$ cat src/rtl/fb_pkg.sv
// rtl/fb_pkg.sv - shared defaults, state encoding and width helper for the frame scheduler
package fb_pkg;

    localparam int FB_SCREEN_WIDTH  = 640;
    localparam int FB_SCREEN_HEIGHT = 480;
    localparam int FB_NPIX          = FB_SCREEN_WIDTH * FB_SCREEN_HEIGHT;

    typedef enum logic [1:0] {
        ST_IDLE  = 2'd0,
        ST_CLEAR = 2'd1,
        ST_DRAW  = 2'd2,
        ST_HOLD  = 2'd3
    } fb_state_e;

    function automatic int fb_width_for(input int count);
        return (count > 1) ? $clog2(count) : 1;
    endfunction

endpackage

$ cat src/rtl/fb_clear_engine.sv
// rtl/fb_clear_engine.sv - ascending address sweep 0..NPIX-1, one write per cycle after start
module fb_clear_engine
    import fb_pkg::*;
#(
    parameter int NPIX       = FB_NPIX,
    parameter int ADDR_WIDTH = fb_width_for(NPIX)
) (
    input  logic                  clk,
    input  logic                  resetn,
    input  logic                  start_i,
    output logic                  wr_en_o,
    output logic [ADDR_WIDTH-1:0] addr_o,
    output logic                  last_o
);

    // Explicit compare against the final address so non-power-of-two depths stop exactly.
    localparam logic [ADDR_WIDTH-1:0] LAST_ADDR = ADDR_WIDTH'(NPIX - 1);

    logic                  busy_q, busy_d;
    logic [ADDR_WIDTH-1:0] addr_q, addr_d;

    assign wr_en_o = busy_q;
    assign addr_o  = addr_q;
    assign last_o  = busy_q && (addr_q == LAST_ADDR);

    always_comb begin
        busy_d = busy_q;
        addr_d = addr_q;
        if (start_i) begin
            busy_d = 1'b1;
            addr_d = '0;
        end else if (busy_q) begin
            if (last_o) begin
                busy_d = 1'b0;
                addr_d = '0;
            end else begin
                addr_d = addr_q + ADDR_WIDTH'(1);
            end
        end
    end

    always_ff @(posedge clk) begin
        if (!resetn) begin
            busy_q <= 1'b0;
            addr_q <= '0;
        end else begin
            busy_q <= busy_d;
            addr_q <= addr_d;
        end
    end

endmodule

$ cat src/rtl/fb_frame_scheduler.sv
// rtl/fb_frame_scheduler.sv - framebuffer write-port owner: per-frame clear sweep, then plotter draw
module fb_frame_scheduler
    import fb_pkg::*;
#(
    parameter  int SCREEN_WIDTH  = FB_SCREEN_WIDTH,
    parameter  int SCREEN_HEIGHT = FB_SCREEN_HEIGHT,
    localparam int NPIX          = SCREEN_WIDTH * SCREEN_HEIGHT,
    localparam int ADDR_WIDTH    = fb_width_for(NPIX)
) (
    input  logic                  clk,
    input  logic                  resetn,
    input  logic                  frame_pulse,
    input  logic                  plot_wr_en,
    input  logic [ADDR_WIDTH-1:0] plot_addr,
    input  logic                  plot_data,
    input  logic                  plot_col_done,
    output logic                  plot_enable,
    output logic                  fb_wr_en,
    output logic [ADDR_WIDTH-1:0] fb_wr_addr,
    output logic                  fb_wr_data,
    output logic [1:0]            state,
    output logic [15:0]           frame_count,
    output logic                  overrun,
    output logic                  dropped_write
);

    localparam int               COL_W    = fb_width_for(SCREEN_WIDTH);
    localparam logic [COL_W-1:0] LAST_COL = COL_W'(SCREEN_WIDTH - 1);

    fb_state_e             state_q;
    logic [COL_W-1:0]      col_cnt_q;
    logic [15:0]           frame_count_q;
    logic                  overrun_q;
    logic                  dropped_q;
    logic                  plot_enable_q;
    logic                  wr_en_q;
    logic [ADDR_WIDTH-1:0] wr_addr_q;
    logic                  wr_data_q;

    logic                  clr_start;
    logic                  clr_wr_en;
    logic [ADDR_WIDTH-1:0] clr_addr;
    logic                  clr_last;
    logic                  final_col;

    // Every non-CLEAR state answers frame_pulse by starting a fresh sweep.
    assign clr_start = frame_pulse && (state_q != ST_CLEAR);
    assign final_col = plot_col_done && (col_cnt_q == LAST_COL);

    fb_clear_engine #(
        .NPIX       (NPIX),
        .ADDR_WIDTH (ADDR_WIDTH)
    ) u_clear (
        .clk     (clk),
        .resetn  (resetn),
        .start_i (clr_start),
        .wr_en_o (clr_wr_en),
        .addr_o  (clr_addr),
        .last_o  (clr_last)
    );

    always_ff @(posedge clk) begin
        if (!resetn) begin
            state_q       <= ST_IDLE;
            col_cnt_q     <= '0;
            frame_count_q <= '0;
            overrun_q     <= 1'b0;
            dropped_q     <= 1'b0;
            plot_enable_q <= 1'b0;
            wr_en_q       <= 1'b0;
            wr_addr_q     <= '0;
            wr_data_q     <= 1'b0;
        end else begin
            wr_en_q       <= 1'b0;
            plot_enable_q <= 1'b0;
            if (plot_wr_en && (state_q != ST_DRAW)) begin
                dropped_q <= 1'b1;
            end
            case (state_q)
                ST_IDLE: begin
                    if (frame_pulse) state_q <= ST_CLEAR;
                end
                ST_CLEAR: begin
                    wr_en_q   <= clr_wr_en;
                    wr_addr_q <= clr_addr;
                    wr_data_q <= 1'b0;
                    if (frame_pulse) overrun_q <= 1'b1;
                    if (clr_last) begin
                        state_q   <= ST_DRAW;
                        col_cnt_q <= '0;
                    end
                end
                ST_DRAW: begin
                    wr_en_q   <= plot_wr_en;
                    wr_addr_q <= plot_addr;
                    wr_data_q <= plot_data;
                    if (final_col) frame_count_q <= frame_count_q + 16'd1;
                    // A pulse coinciding with the last column completes the frame cleanly.
                    if (frame_pulse) begin
                        state_q <= ST_CLEAR;
                        if (!final_col) overrun_q <= 1'b1;
                    end else if (final_col) begin
                        state_q <= ST_HOLD;
                    end else begin
                        plot_enable_q <= 1'b1;
                        if (plot_col_done) col_cnt_q <= col_cnt_q + COL_W'(1);
                    end
                end
                ST_HOLD: begin
                    if (frame_pulse) state_q <= ST_CLEAR;
                end
                default: state_q <= ST_IDLE;
            endcase
        end
    end

    assign plot_enable   = plot_enable_q;
    assign fb_wr_en      = wr_en_q;
    assign fb_wr_addr    = wr_addr_q;
    assign fb_wr_data    = wr_data_q;
    assign state         = state_q;
    assign frame_count   = frame_count_q;
    assign overrun       = overrun_q;
    assign dropped_write = dropped_q;

endmodule

$ cat config.mk
export PLATFORM = asap7
export DESIGN_NAME = fb_frame_scheduler
export DESIGN_NICKNAME = d
export VERILOG_FILES = /design/src/rtl/fb_pkg.sv /design/src/rtl/fb_clear_engine.sv /design/src/rtl/fb_frame_scheduler.sv
export SDC_FILE = /design/constraint.sdc
export NUM_CORES = 1
export LEC_CHECK = 0
export BUFFER_PORTS_ARGS = -buffer_cell BUFx2_ASAP7_75t_R
export CAP_MARGIN = 15
export CORE_ASPECT_RATIO = 2
export CORE_MARGIN = 1
export CORE_UTILIZATION = 55
export CORNER = TC
export DETAILED_ROUTE_END_ITERATION = 8
export PLACE_DENSITY = 0.82
export SYNTH_ARGS = -nofsm -noshare
export SYNTH_HDL_FRONTEND = slang
export SYNTH_HIERARCHICAL = 1
export SYNTH_MINIMUM_KEEP_SIZE = 0
export SYNTH_SLANG_ARGS = --single-unit
$ cat constraint.sdc
# times in ps, capacitances in fF
create_clock -name clk -period 485 [get_ports clk]
set_clock_uncertainty 5 [all_clocks]
set_input_delay 24.25 -clock clk [delete_from_list [all_inputs] [get_ports clk]]
set_output_delay 24.25 -clock clk [all_outputs]
set_load 5 [all_outputs]
==> Yosys cells after proc, flatten, opt, wreduce, memory -nomap -nowiden <==
Cells that the tools add are included.
{ "totals": {"reg_bits": 72, "latch_bits": 0, "ram_bits": 0, "romBits": 0, "in_bits": 25, "output_inout_bits": 42, "wordCells": 66, "memories": 0} }
{ "op_classes": {"add_sub_neg": 3, "n_mul": 0, "div_mod_pow": 0, "magnitude_cmp": 0, "eq_ne": 15, "n_shift": 0, "mux": 22, "bitwise": 2, "n_reduce_logical": 13} }
{ "ops": {"columns": ["op", "count"], "rows": [
  ["10-bit 2-to-1 mux", 4],
  ["19-bit one-hot mux with 2 select lines", 1],
  ["10-bit one-hot mux with 2 select lines", 1],
  ["19-bit by 1-bit adder with 19-bit output, second input constant", 1],
  ["19-bit equality test, second input constant", 1],
  ["19-bit 2-to-1 mux", 1],
  ["16-bit by 1-bit adder with 16-bit output, second input constant", 1],
  ["2-bit inequality test, second input constant", 7],
  ["10-bit by 1-bit adder with 10-bit output, second input constant", 1],
  ["10-bit equality test, second input constant", 1],
  ["2-bit 2-to-1 mux", 4],
  ["1-bit 2-to-1 mux", 7],
  ["1-bit one-hot mux with 2 select lines", 3],
  ["2-bit one-hot mux with 3 select lines", 1],
  ["5-bit AND reduction", 1],
  ["2-bit equality test, second input constant", 2],
  ["1-bit logical AND", 4],
  ["2-bit by 1-bit inequality test with 1-bit output, second input constant", 2],
  ["4-bit AND reduction", 1],
  ["2-bit OR reduction", 2],
  ["3-bit inequality test, second input constant", 1],
  ["3-bit AND reduction", 1],
  ["3-bit OR reduction", 1],
  ["2-bit by 1-bit equality test with 1-bit output, second input constant", 1],
  ["other kinds (4)", 5]
]} }

==> Depth between registers and ports, before layout <==
Gate-level depths: netlist of the first run.
{ "depth": {"word_depth": 5, "depth_mapped": 10, "ltp_nobuf": 9} }

==> Cells and area by module <==
The synthesis of the first run kept the hierarchy.
{ "modules_own_cells": {"columns": ["mod", "n_inst", "cells_each", "area_per_inst_um2"], "rows": [
  ["fb_frame_scheduler", 1, 360, 42.399],
  ["fb_clear_engine", 1, 107, 13.355]
]} }

==> Worst setup path before layout of the first run <==
No wires, ideal clock.
{ "synth_path": {"path_type": "register to register", "from": "register u_clear.addr_q[7] (netlist: u_clear/addr_o[7])", "to": "register col_cnt_q[8]", "setup_time_ps": 6.8, "arrival_ps": 396.1, "path_slack_ps": 77.2, "path_stages_with_launch": 11, "n_path_buf": 1, "synth_period_minus_slack_ps": 407.8, "path_cell_list": "DFFHQNx1 OR5x1 OR4x1 OR3x1 INVx1 INVx1 OR3x1 AO32x1 BUFx2 AO21x1 OA211x2"} }
{ "synth_between": {"elab_chain_len": 4} }
{ "synth_rtl": {"columns": ["element", "line_no", "source"], "rows": [
  ["from (decl)", "fb_clear_engine.sv:20", "logic [ADDR_WIDTH-1:0] addr_q, addr_d;"],
  ["from (signal assigned)", "fb_clear_engine.sv:48", "addr_q <= addr_d;"],
  ["19-bit equality test", "fb_clear_engine.sv:24", "assign last_o = busy_q && (addr_q == LAST_ADDR);"],
  ["1-bit logical AND", "fb_clear_engine.sv:24", null],
  ["named net clr_last", "fb_frame_scheduler.sv:43", "logic clr_last;"],
  ["2-bit inequality test (no line)", null, null],
  ["5-bit AND reduction (no line)", null, null],
  ["to (signal assigned)", "fb_frame_scheduler.sv:106", "if (plot_col_done) col_cnt_q <= col_cnt_q + COL_W'(1);"],
  ["to (decl)", "fb_frame_scheduler.sv:31", "logic [COL_W-1:0] col_cnt_q;"]
]} }
The timed path passes the listed nets, and every way through them passes these cells.
A chain may end at the register's enable or synchronous reset.

==> Final worst setup path of the first run <==
Ends and elaborated chain as after synthesis.

==> metrics.md, run 1 <==
| Metric | Value |
|---|---|
| Outcome | `complete, no violations` |
| Crit path arrival time | `490 ps` |
| Achievable Freq | `2290 MHz` |
| Final ANT Viol Nets | `0` |
| Post-route design area | `roughly 65 sq um` |
| Mapped Cells | `around 470` |
| Setup TNS | `0 ps` |
| Post-layout min period | `437 ps` |
| Sequential share of power | `46.9%` |
| Postcts setup bufs | `0` |
| Vias in the first global route | `4196` |
| Setup slack, reg-to-reg | `48 ps` |
| Combinational power share | `10.1%` |
| IR drop worst, VDD | `0.00188 V` |
| Switching Share | `22.7%` |
| Sequential share of the synthesized area | `between 30% and 40%` |
| Routed wl M4 | `between 70 and 80 microns` |
| Kind of critical path | `reg -> reg` |
| Top Metal Used | `M5` |
| CTS clk-pin slew, worst paths | `about 25 ps` |
| GPL Wtd Cong | `0.552` |
| DRT iter0 DRCs | `83` |
| Area leader, netlist | `DFFHQNx1` |
| Top-area cell type share of the netlist area | `37.7%` |
| Critical Path Source Type | `flop` |
| Worst-margin pin slew | `157 ps` |
| DRC viols | `0` |
| Final wirelength | `approximately 1100 microns` |
| Worst Setup End Kind | `flop` |
| Critical hold path startpoint | `frame_pulse` |
| GRT overflow | `0` |
| M2 WL | `~350 microns` |
| Ys Warns | `33` |
| Fin. Hold Viols | `0` |
| Cells on worst reg2reg path | `9` |
| Clock tree buffer depth | `2` |
| Slew HR | `50.8%` |
| Synthesized area | `55.8 sq um` |
| Largest net degree at the start of global routing | `47` |
| Cell Area, Placed | `just over 60 sq um` |
| Crit. Startpoint | `u_clear/addr_o[7]` |
| DIE AREA | `148 sq um` |
| Root buffer cell | `BUFx4` |
| Tcrit/Tclk final | `between 90% and 100%` |
| Nets | `554` |
| Cell internal pwr | `around 300 uW` |
| RSZ-0062 raised after global routing | `no` |
| DRT Pass-1 Iters | `4` |
| First-pass GRT wire length | `approximately 1800 microns` |
| Antenna Cells | `0` |
| Critical R2R Capture | `col_cnt_q[8]` |
| Final worst setup slack | `48.1 ps` |
| Tot GR Track Use | `9.37%` |
| CTS buffer count | `9` |
| DR vias | `4130` |
| CP endpoint | `col_cnt_q[8]` |
| Row cnt | `52` |
| Hold Crit Depth | `4` |
| Design Power | `~390 uW` |
| DR vias/cell | `6.47` |
| Core ar. | `roughly 99 sq um` |
| Hpwl dp | `802 microns` |
| Avg Cell Area, Syn | `0.119 sq um` |
| Buffers on Ports | `66` |
| Slew Limit Fails | `0` |
| Die W | `9.12 microns` |
| Pwr per Cell Area | `5970 nW/um^2` |
| Post-layout util | `65.5%` |
| P&R area growth vs syn | `16.6%` |
| Initial Utilization | `56.1%` |
| Die Ht | `between 15 and 20 microns` |
| Number of max-cap violations | `0` |
| I/O Pins | `67` |
| Final setup viols | `0` |
| Leakage Power | `roughly 60 nW` |
| Netlist cell types | `37` |
| Detailed-routed wire length on M3 | `approximately 600 microns` |
| Worst path required time | `538 ps` |
| Worst Hold Class | `in -> reg` |
| Share of layout cells above drive strength 1 | `39.5%` |
| Synth area leaders | `DFFHQNx1 38%, OA211x2 11%, INVx1 7.1%` |
| H-Tree Depth | `3` |
| Clock network power share | `a little over two fifths` |
| Reg-to-Reg Start | `u_clear/addr_o[7]` |
| Pre-CTS setup slack | `between 50 and 60 ps` |
| Clock Latency Late Sink | `~63 ps` |
| Routed wire per std cell | `1.69 microns` |
| Crit Path Max Fanout | `11` |
| Net switching power | `just under 90 uW` |
| Yosys reg bits | `72` |
| CTS sink count | `72` |
| CTS tree | `done` |
| Net Count, Synth | `492` |
[worst min-delay path by stage]
stage / to
2_1_floorplan: u_clear/addr_o[0]
3_3_place_gp: state[1]
3_5_place_dp: state[1]
4_1_cts: state[1]
5_1_grt: state[1]
6_report: state[1]
[synthesized netlist by cell type]
library cell / number
AND2x2: 31
AND3x1: 20
AND3x2: 1
AND4x1: 3
AND5x1: 3
AO21x1: 28
AO22x1: 1
AO31x2: 2
AO32x1: 1
AOI211x1: 1
AOI21x1: 4
AOI221x1: 1
AOI22x1: 1
BUFx2: 20
BUFx3: 1
BUFx6f: 1
DFFHQNx1: 72
INVx1: 91
INVx2: 2
NAND2x1: 33
NAND3x1: 1
NOR2x1: 10
NOR2x2: 1
NOR3x1: 1
NOR3x2: 1
OA211x2: 53
OA21x2: 12
OAI21x1: 14
OR2x2: 7
OR3x1: 21
OR3x2: 1
OR4x1: 10
OR4x2: 4
OR5x1: 6
XNOR2x1: 1
XNOR2x2: 6
XOR2x2: 1
[per-layer routing]
layer	track usage, %	vias to the layer above
M7	0	-
M4	2.35	50
M2	16.8	2189
M5	3.77	0
M1	-	1697
M3	21.9	194
M6	0	0
[worst max-delay path, cell delays in order, from the launching register on]
cell and delay (ps):
DFFHQNx1 67, OR5x1 66, OR4x1 52, OR3x1 42, INVx1 18, INVx1 10, OR3x1 43, AO32x1 65
AO21x1 32, OA211x2 31
[state kept, by name, summed over array words and instances, names as in the netlist, 2 cells and up]
signal / flops
state: 2
u_clear/addr_o: 19
frame_count: 16
fb_wr_addr: 19
col_cnt_q: 10
[layout make-up]
class                           instances  area, sq um
Inverter                               93         4.10
Clock buffer                           15         2.48
Multi-Input combinational cell        280         29.0
Clock inverter                          1       0.0729
Tap cell                              104         3.03
Sequential cell                        72         21.0
Fill cell                             575         34.3
Timing Repair Buffer                   73         5.38
[cells by family (layout without fill, tap and decap cells)]
kind of cell	after synthesis	in the layout	share of synthesized area [%]
AND/OR/NAND/NOR	154	154	26.0
flip-flops	72	72	37.7
AO/OA/AOI/OAI	118	118	23.7
XOR/XNOR	8	8	2.33
buffers and inverters	115	182	10.4
[metrics by stage]
stage | std cells | hold WS (ps)
2_1_floorplan | 467 | 21.8
3_3_place_gp | 619 | 58.2
3_5_place_dp | 619 | 58.2
4_1_cts | 638 | 2.69
5_1_grt | 638 | 2.28
6_report | 638 | 4.21
[power groups by stage]
stage | Clock, mW | Combinational, mW | Sequential [mW]
floorplan | 0 | 0.0284 | 0.189
global placement | 0 | 0.0383 | 0.189
detailed placement | 0 | 0.0385 | 0.190
CTS | 0.167 | 0.0391 | 0.182
global route | 0.172 | 0.0408 | 0.182
finish | 0.167 | 0.0390 | 0.182
[cell usage in the layout, fill, tap and decap left out, types with 2 or more instances in the layout]
master / instances
AOI21x1: 4
AO21x1: 28
BUFx24: 2
OR4x2: 4
OR4x1: 10
AO31x2: 2
AND2x2: 31
OR3x1: 21
OR2x2: 7
OR5x1: 6
OAI21x1: 14
OA21x2: 12
NAND2x1: 33
AND3x1: 20
INVx1: 91
BUFx3: 4
AND5x1: 3
DFFHQNx1: 72
NOR2x1: 10
INVx2: 2
AND4x1: 3
XNOR2x2: 6
BUFx2: 70
BUFx10: 3
OA211x2: 53
BUFx4: 9
[what timing repair did]
| action | CTS | global route |
|---|---|---|
| endpoints found under the hold margin | 5 | 0 |
| endpoints found under the setup margin | 0 | 0 |
| resized for setup | 0 | 0 |
| hold buffers | 3 | 0 |
Power figures use the tool's default switching activity.
==> run 2: changes to the inputs <==
--- a/config.mk
+++ b/config.mk
@@ -7,7 +7,7 @@
 export LEC_CHECK = 0
 export BUFFER_PORTS_ARGS = -buffer_cell BUFx2_ASAP7_75t_R
 export CAP_MARGIN = 15
-export CORE_ASPECT_RATIO = 2
+export CORE_ASPECT_RATIO = 0.75
 export CORE_MARGIN = 1
 export CORE_UTILIZATION = 55
 export CORNER = TC
==> metrics.md, run 2 (synthesized netlist as in run 1, its figures left out) <==
| Metric | Value |
|---|---|
| Post-layout min period | `438 ps (+1.56 ps)` |
| Nets | `554 (unchanged)` |
| GPL Wtd Cong | `0.543 (-1.7%)` |
| Final worst setup slack | `46.6 ps (-1.56 ps)` |
| Setup TNS | `0 ps (unchanged)` |
| DR vias | `4216 (+2.1%)` |
| Pre-CTS setup slack | `55.7 ps (-0.863 ps)` |
| Largest net degree at the start of global routing | `51 (+8.5%)` |
| Worst path required time | `538 ps (about the same)` |
| Most common cell after layout, fill and taps aside | `INVx1` |
| Final wirelength | `1030 microns (-5.1%)` |
| Antenna Cells | `0 (unchanged)` |
| DR vias/cell | `7.07 (+9.3%)` |
| Layout fillers | `533 (-7.3%)` |
| Final setup viols | `0 (unchanged)` |
| Core ar. | `96.7 sq um (-2.6%)` |
| Tot GR Track Use | `8.91% (-0.46 points)` |
| Hpwl dp | `746 microns (-7.0%)` |
| Fin. Hold Viols | `0 (unchanged)` |
| Initial Utilization | `57.6% (+1.5 points)` |
| Die W | `13.6 microns (+49%)` |
| CTS tree | `done` |
| IR drop worst, VDD | `0.00192 V (+2.4%)` |
| DRT Pass-1 Iters | `4 (unchanged)` |
| Slew Limit Fails | `0 (unchanged)` |
| DIE AREA | `146 sq um (-1.4%)` |
| P&R area growth vs syn | `13.7%` |
| Worst-margin pin slew | `160 ps (+2.57 ps)` |
| Leakage Power | `60.2 nW (-1.4%)` |
| Die Ht | `10.7 microns (-34%)` |
| Pwr per Cell Area | `5750 nW/um^2 (-3.7%)` |
| CTS buffer count | `9 (unchanged)` |
| GRT overflow | `0 (unchanged)` |
| Worst Setup End Kind | `flop` |
| Number of max-cap violations | `0 (unchanged)` |
| CTS clk-pin slew, worst paths | `25 ps (about the same)` |
| Share of layout cells above drive strength 1 | `39.5% (unchanged)` |
| Worst Hold Class | `in -> reg` |
| First-pass GRT wire length | `1660 microns (-7.0%)` |
| RSZ-0062 raised after global routing | `no` |
| Clock Latency Late Sink | `65 ps (+2 ps)` |
| H-Tree Depth | `3 (unchanged)` |
| Slew HR | `50.0% (-0.80 points)` |
| Kind of critical path | `reg -> reg` |
| Vias in the first global route | `3800 (-9.4%)` |
| Routed wire per std cell | `1.72 microns (+1.6%)` |
| Commonest cells after routing, fill and taps aside | `91 x INVx1, 72 x DFFHQNx1, 70 x BUFx2` |
| I/O Pins | `67 (unchanged)` |
| Outcome | `complete, no violations` |
| Critical Path Source Type | `flop` |
| Achievable Freq | `2280 MHz (-0.36%)` |
| Final ANT Viol Nets | `0 (unchanged)` |
| DRT iter0 DRCs | `83 (unchanged)` |
| Tcrit/Tclk final | `90.4% (+0.32 points)` |
| Clock tree buffer depth | `2 (unchanged)` |
| Crit Path Max Fanout | `11 (unchanged)` |
| DRC viols | `0 (unchanged)` |
| Buffers on Ports | `66 (unchanged)` |
| Root buffer cell | `BUFx4` |
| Crit path arrival time | `492 ps (+2 ps)` |
| Row cnt | `31 (-40%)` |
| CTS sink count | `72 (unchanged)` |
-- run 2: cell types whose count changed in the layout (fill, tap and decap cells not counted), sizes merged --
cell  delta
BUF      -3
INV      +3
-- run 2: timing repair --
action / CTS / global route
hold buffers: 3 / 1
resized for setup: 0 / 0
endpoints found under the hold margin: 5 / 1
setup buffers: 0 / 0
-- run 2: worst max-delay path: stages, from the launching register on --
cell	delay (ps)
DFFHQNx1	69
OR5x1	63
OR4x1	51
OR3x1	43
INVx1	19
INVx1	10
OR3x1	43
AO32x1	63
AO21x1	33
OA211x2	31
-- run 2: worst paths after layout --
| kind | endpoint | start | cells after the start | slack, ps |
|---|---|---|---|---|
| worst max-delay path | col_cnt_q[8] | u_clear/addr_o[5] | 9 | 47 |
| worst min-delay path | fb_wr_en | plot_wr_en | 4 | 8 |
| worst max register to register | col_cnt_q[8] | u_clear/addr_o[5] | 9 | 47 |
| worst min register to register | u_clear/addr_o[16] | u_clear/addr_o[16] | 1 | 63 |
-- run 2: per-layer routing --
metal / global-route usage (%) / wire [microns]
M7: 0 / 0
M5: 3.13 / 42
M4: 3.49 / 114
M2: 21.8 / 429
M3: 15.5 / 437
M6: 0 / 0
-- run 2: cell type report --
type                            instances  area [sq um]  area share, %
Multi-Input combinational cell        280          29.0           45.7
Sequential cell                        72          21.0           33.1
Timing Repair Buffer                   73          5.37           8.47
Inverter                               93          4.10           6.47
Tap cell                               62          1.81           2.85
Clock buffer                           12          1.76           2.78
Clock inverter                          4         0.365          0.575
-- run 2: where the power goes --
part	internal, mW	switching (mW)
registers	0.180	0.00272
clock network	0.0753	0.0678
logic	0.0177	0.0210
-- run 2: per-stage QoR --
step / instance area, sq um / power [mW] / hold slack [ps] / util [%] / cells
finish: 63.4 / 0.364 / 8.01 / 65.5 / 596
CTS: 63.3 / 0.365 / 0.708 / 65.4 / 595
global placement: 60.9 / 0.228 / 57.8 / 63.0 / 576
floorplan: 55.8 / 0.218 / 21.8 / - / 467
global route: 63.4 / 0.373 / 4.47 / 65.5 / 596
detailed placement: 60.9 / 0.228 / 57.2 / 63.0 / 576
==> run 3: changes to the inputs <==
--- a/config.mk
+++ b/config.mk
@@ -12,6 +12,7 @@
 export CORE_UTILIZATION = 55
 export CORNER = TC
 export DETAILED_ROUTE_END_ITERATION = 8
+export MAX_ROUTING_LAYER = M5
 export PLACE_DENSITY = 0.82
 export SYNTH_ARGS = -nofsm -noshare
 export SYNTH_HDL_FRONTEND = slang
==> metrics.md, run 3 (synthesized netlist as in run 1, its figures left out) <==
| Metric | Value |
|---|---|
| CTS tree | `done` |
| Delay of the slowest critical-path stage | `69 ps (about the same)` |
| Crit path buf inv count | `2 (unchanged)` |
| Critical R2R Capture | `col_cnt_q[8]` |
| Setup slack, reg-to-reg | `49 ps (+2 ps)` |
| Final ANT Viol Nets | `0 (unchanged)` |
| IR drop worst, VDD | `0.00194 V (+1.1%)` |
| DR vias | `4204 (-0.28%)` |
| Combinational power share | `10.9% (+0.2 points)` |
| Commonest cells after routing, fill and taps aside | `91 x INVx1, 72 x DFFHQNx1, 69 x BUFx2` |
| DRT iter0 DRCs | `95 (+14%)` |
| Largest net degree at the start of global routing | `51 (unchanged)` |
| Hpwl dp | `747 microns (+0.20%)` |
| Row cnt | `31 (unchanged)` |
| Pre-CTS setup slack | `55.6 ps (-0.0493 ps)` |
| Buffers on Ports | `66 (unchanged)` |
| Leakage Power | `59.8 nW (-0.54%)` |
| Post-CTS Resized | `0 (unchanged)` |
| Worst Hold Class | `in -> reg` |
| Vias in the first global route | `3784 (-0.42%)` |
| Antenna Cells | `0 (unchanged)` |
| Crit path arrival time | `489 ps (-2 ps)` |
| Worst-margin pin slew | `153 ps (-6.71 ps)` |
| Outcome | `complete, no violations` |
| Reg-to-Reg Start | `u_clear/addr_o[5]` |
| Tot GR Track Use | `11.6% (+2.6 points)` |
| Tcrit/Tclk final | `89.9% (-0.45 points)` |
| DRT Pass-1 Iters | `3 (-1)` |
| GPL Wtd Cong | `0.572 (+5.3%)` |
| H-Tree Depth | `3 (unchanged)` |
| DRC viols | `0 (unchanged)` |
| Hold Path End | `plot_enable` |
| Critical-path top delay cell | `DFFHQNx1` |
| First-pass GRT wire length | `1670 microns (+0.72%)` |
| Net switching power | `90.8 uW (-0.83%)` |
| Core ar. | `96.7 sq um (unchanged)` |
| Post-layout min period | `436 ps (-2.17 ps)` |
| DIE AREA | `146 sq um (unchanged)` |
| Cell internal pwr | `265 uW (-2.9%)` |
| Worst path top cell family by delay | `simple AND/OR/NAND/NOR gates` |
| Post-layout util | `65.3% (-0.23 points)` |
| P&R area growth vs syn | `13.3%` |
| Grt M2 use | `21.9% (+0.037 points)` |
| Die Ht | `10.7 microns (unchanged)` |
| Clock Latency Late Sink | `63 ps (-2 ps)` |
| Routed wire per std cell | `1.73 microns (+0.75%)` |
| Number of max-cap violations | `0 (unchanged)` |
| Design Power | `355 uW (-2.4%)` |
| GR Util M4 | `2.79% (-0.70 points)` |
| CTS sink count | `72 (unchanged)` |
| Sequential share of power | `51.3% (+1.3 points)` |
| GR peak layer | `M2` |
| Clock network power share | `37.8% (-1.5 points)` |
| Kind of critical path | `reg -> reg` |
| Cell Chain, Critical Path | `OR5x1 -> OR4x1 -> OR3x1 -> INVx1 -> INVx1 -> OR3x1 -> AO32x1 -> AO21x1 -> OA211x2` |
| Final setup viols | `0 (unchanged)` |
| Postcts setup bufs | `0 (unchanged)` |
| Initial Utilization | `57.6% (unchanged)` |
| Pwr per Cell Area | `5630 nW/um^2 (-2.1%)` |
| Slew Limit Fails | `0 (unchanged)` |
| CTS clk-pin slew, worst paths | `25 ps (about the same)` |
| Crit Path Max Fanout | `11 (unchanged)` |
| GRT overflow | `0 (unchanged)` |
| Nets | `553 (-0.18%)` |
| Cells on worst reg2reg path | `9 (unchanged)` |
| Worst path required time | `538 ps (about the same)` |
| Achievable Freq | `2290 MHz (+0.50%)` |
| Slew HR | `52.1% (+2.1 points)` |
| Most common cell after layout, fill and taps aside | `INVx1` |
| Clock tree buffer depth | `2 (unchanged)` |
| Grt M3 use | `16.1% (+0.61 points)` |
| Worst Setup End Kind | `flop` |
| Critical Path Source Type | `flop` |
| Critical hold path startpoint | `frame_pulse` |
| Switching Share | `25.5% (+0.40 points)` |
| RSZ-0062 raised after global routing | `no` |
| Die W | `13.6 microns (unchanged)` |
| Fin. Hold Viols | `0 (unchanged)` |
| Final worst setup slack | `48.8 ps (+2.17 ps)` |
| Setup TNS | `0 ps (unchanged)` |
| Final wirelength | `1030 microns (+0.59%)` |
| Hold Crit Depth | `4 (unchanged)` |
| Root buffer cell | `BUFx4` |
| Share of layout cells above drive strength 1 | `39.4% (-0.11 points)` |
| I/O Pins | `67 (unchanged)` |
| CTS buffer count | `9 (unchanged)` |
| DR vias/cell | `7.07 (-0.12%)` |
## run 3: cell count changes in the layout (fill, tap and decap cells not counted), sizes merged
cell  before  now
BUF       85   83
INV       97   98
## run 3: worst max-delay path by stage
stage / startpoint / endpoint / slack [ps] / cells after the start
6_report: u_clear/addr_o[5] / col_cnt_q[8] / 49 / 9
2_1_floorplan: u_clear/addr_o[7] / col_cnt_q[8] / 77 / 10
3_5_place_dp: u_clear/addr_o[5] / col_cnt_q[8] / 56 / 9
4_1_cts: u_clear/addr_o[5] / col_cnt_q[8] / 50 / 9
5_1_grt: u_clear/addr_o[5] / col_cnt_q[8] / 38 / 9
3_3_place_gp: u_clear/addr_o[7] / col_cnt_q[8] / 65 / 9
## run 3: tightest hold or removal path, cell delays in order
cell,delay [ps]
BUFx2,13
BUFx2,21
INVx1,13
AND4x1,18
## run 3: area by class of cell
type	count	area, sq um
timing repair buffer	72	5.29
sequential	72	21.0
tap	62	1.81
clock inverter	5	0.423
clock buffer	11	1.56
inverter	93	4.10
fill	534	33.6
multi-input combinational	280	29.0
## run 3: power groups by stage
stage	sequential, mW	clock [mW]	combinational, mW
final	0.182	0.135	0.0387
after detailed placement	0.190	0	0.0382
after floorplan	0.189	0	0.0284
after CTS	0.182	0.135	0.0388
after global placement	0.190	0	0.0380
after global routing	0.182	0.141	0.0404
## run 3: per-layer routing
| layer | vias up | routed length [microns] |
|---|---|---|
| M1 | 1695 | - |
| M2 | 2218 | 440 |
| M3 | 243 | 446 |
| M4 | 48 | 106 |
| M5 | 0 | 37 |
| M6 | 0 | 0 |
| M7 | - | 0 |
## run 3: repair_timing
action	4_1_cts	5_1_grt
hold endpoints to repair	5	0
hold buffers	3	0
setup endpoints to repair	0	0
## run 3: metrics by stage
stage / hold slack, ps / instance area, sq um / cells
after floorplan: 21.8 / 55.8 / 467
after global placement: 57.8 / 60.9 / 576
after detailed placement: 57.2 / 60.9 / 576
after CTS: 2.39 / 63.1 / 595
after global routing: 1.83 / 63.1 / 595
final: 4.77 / 63.1 / 595
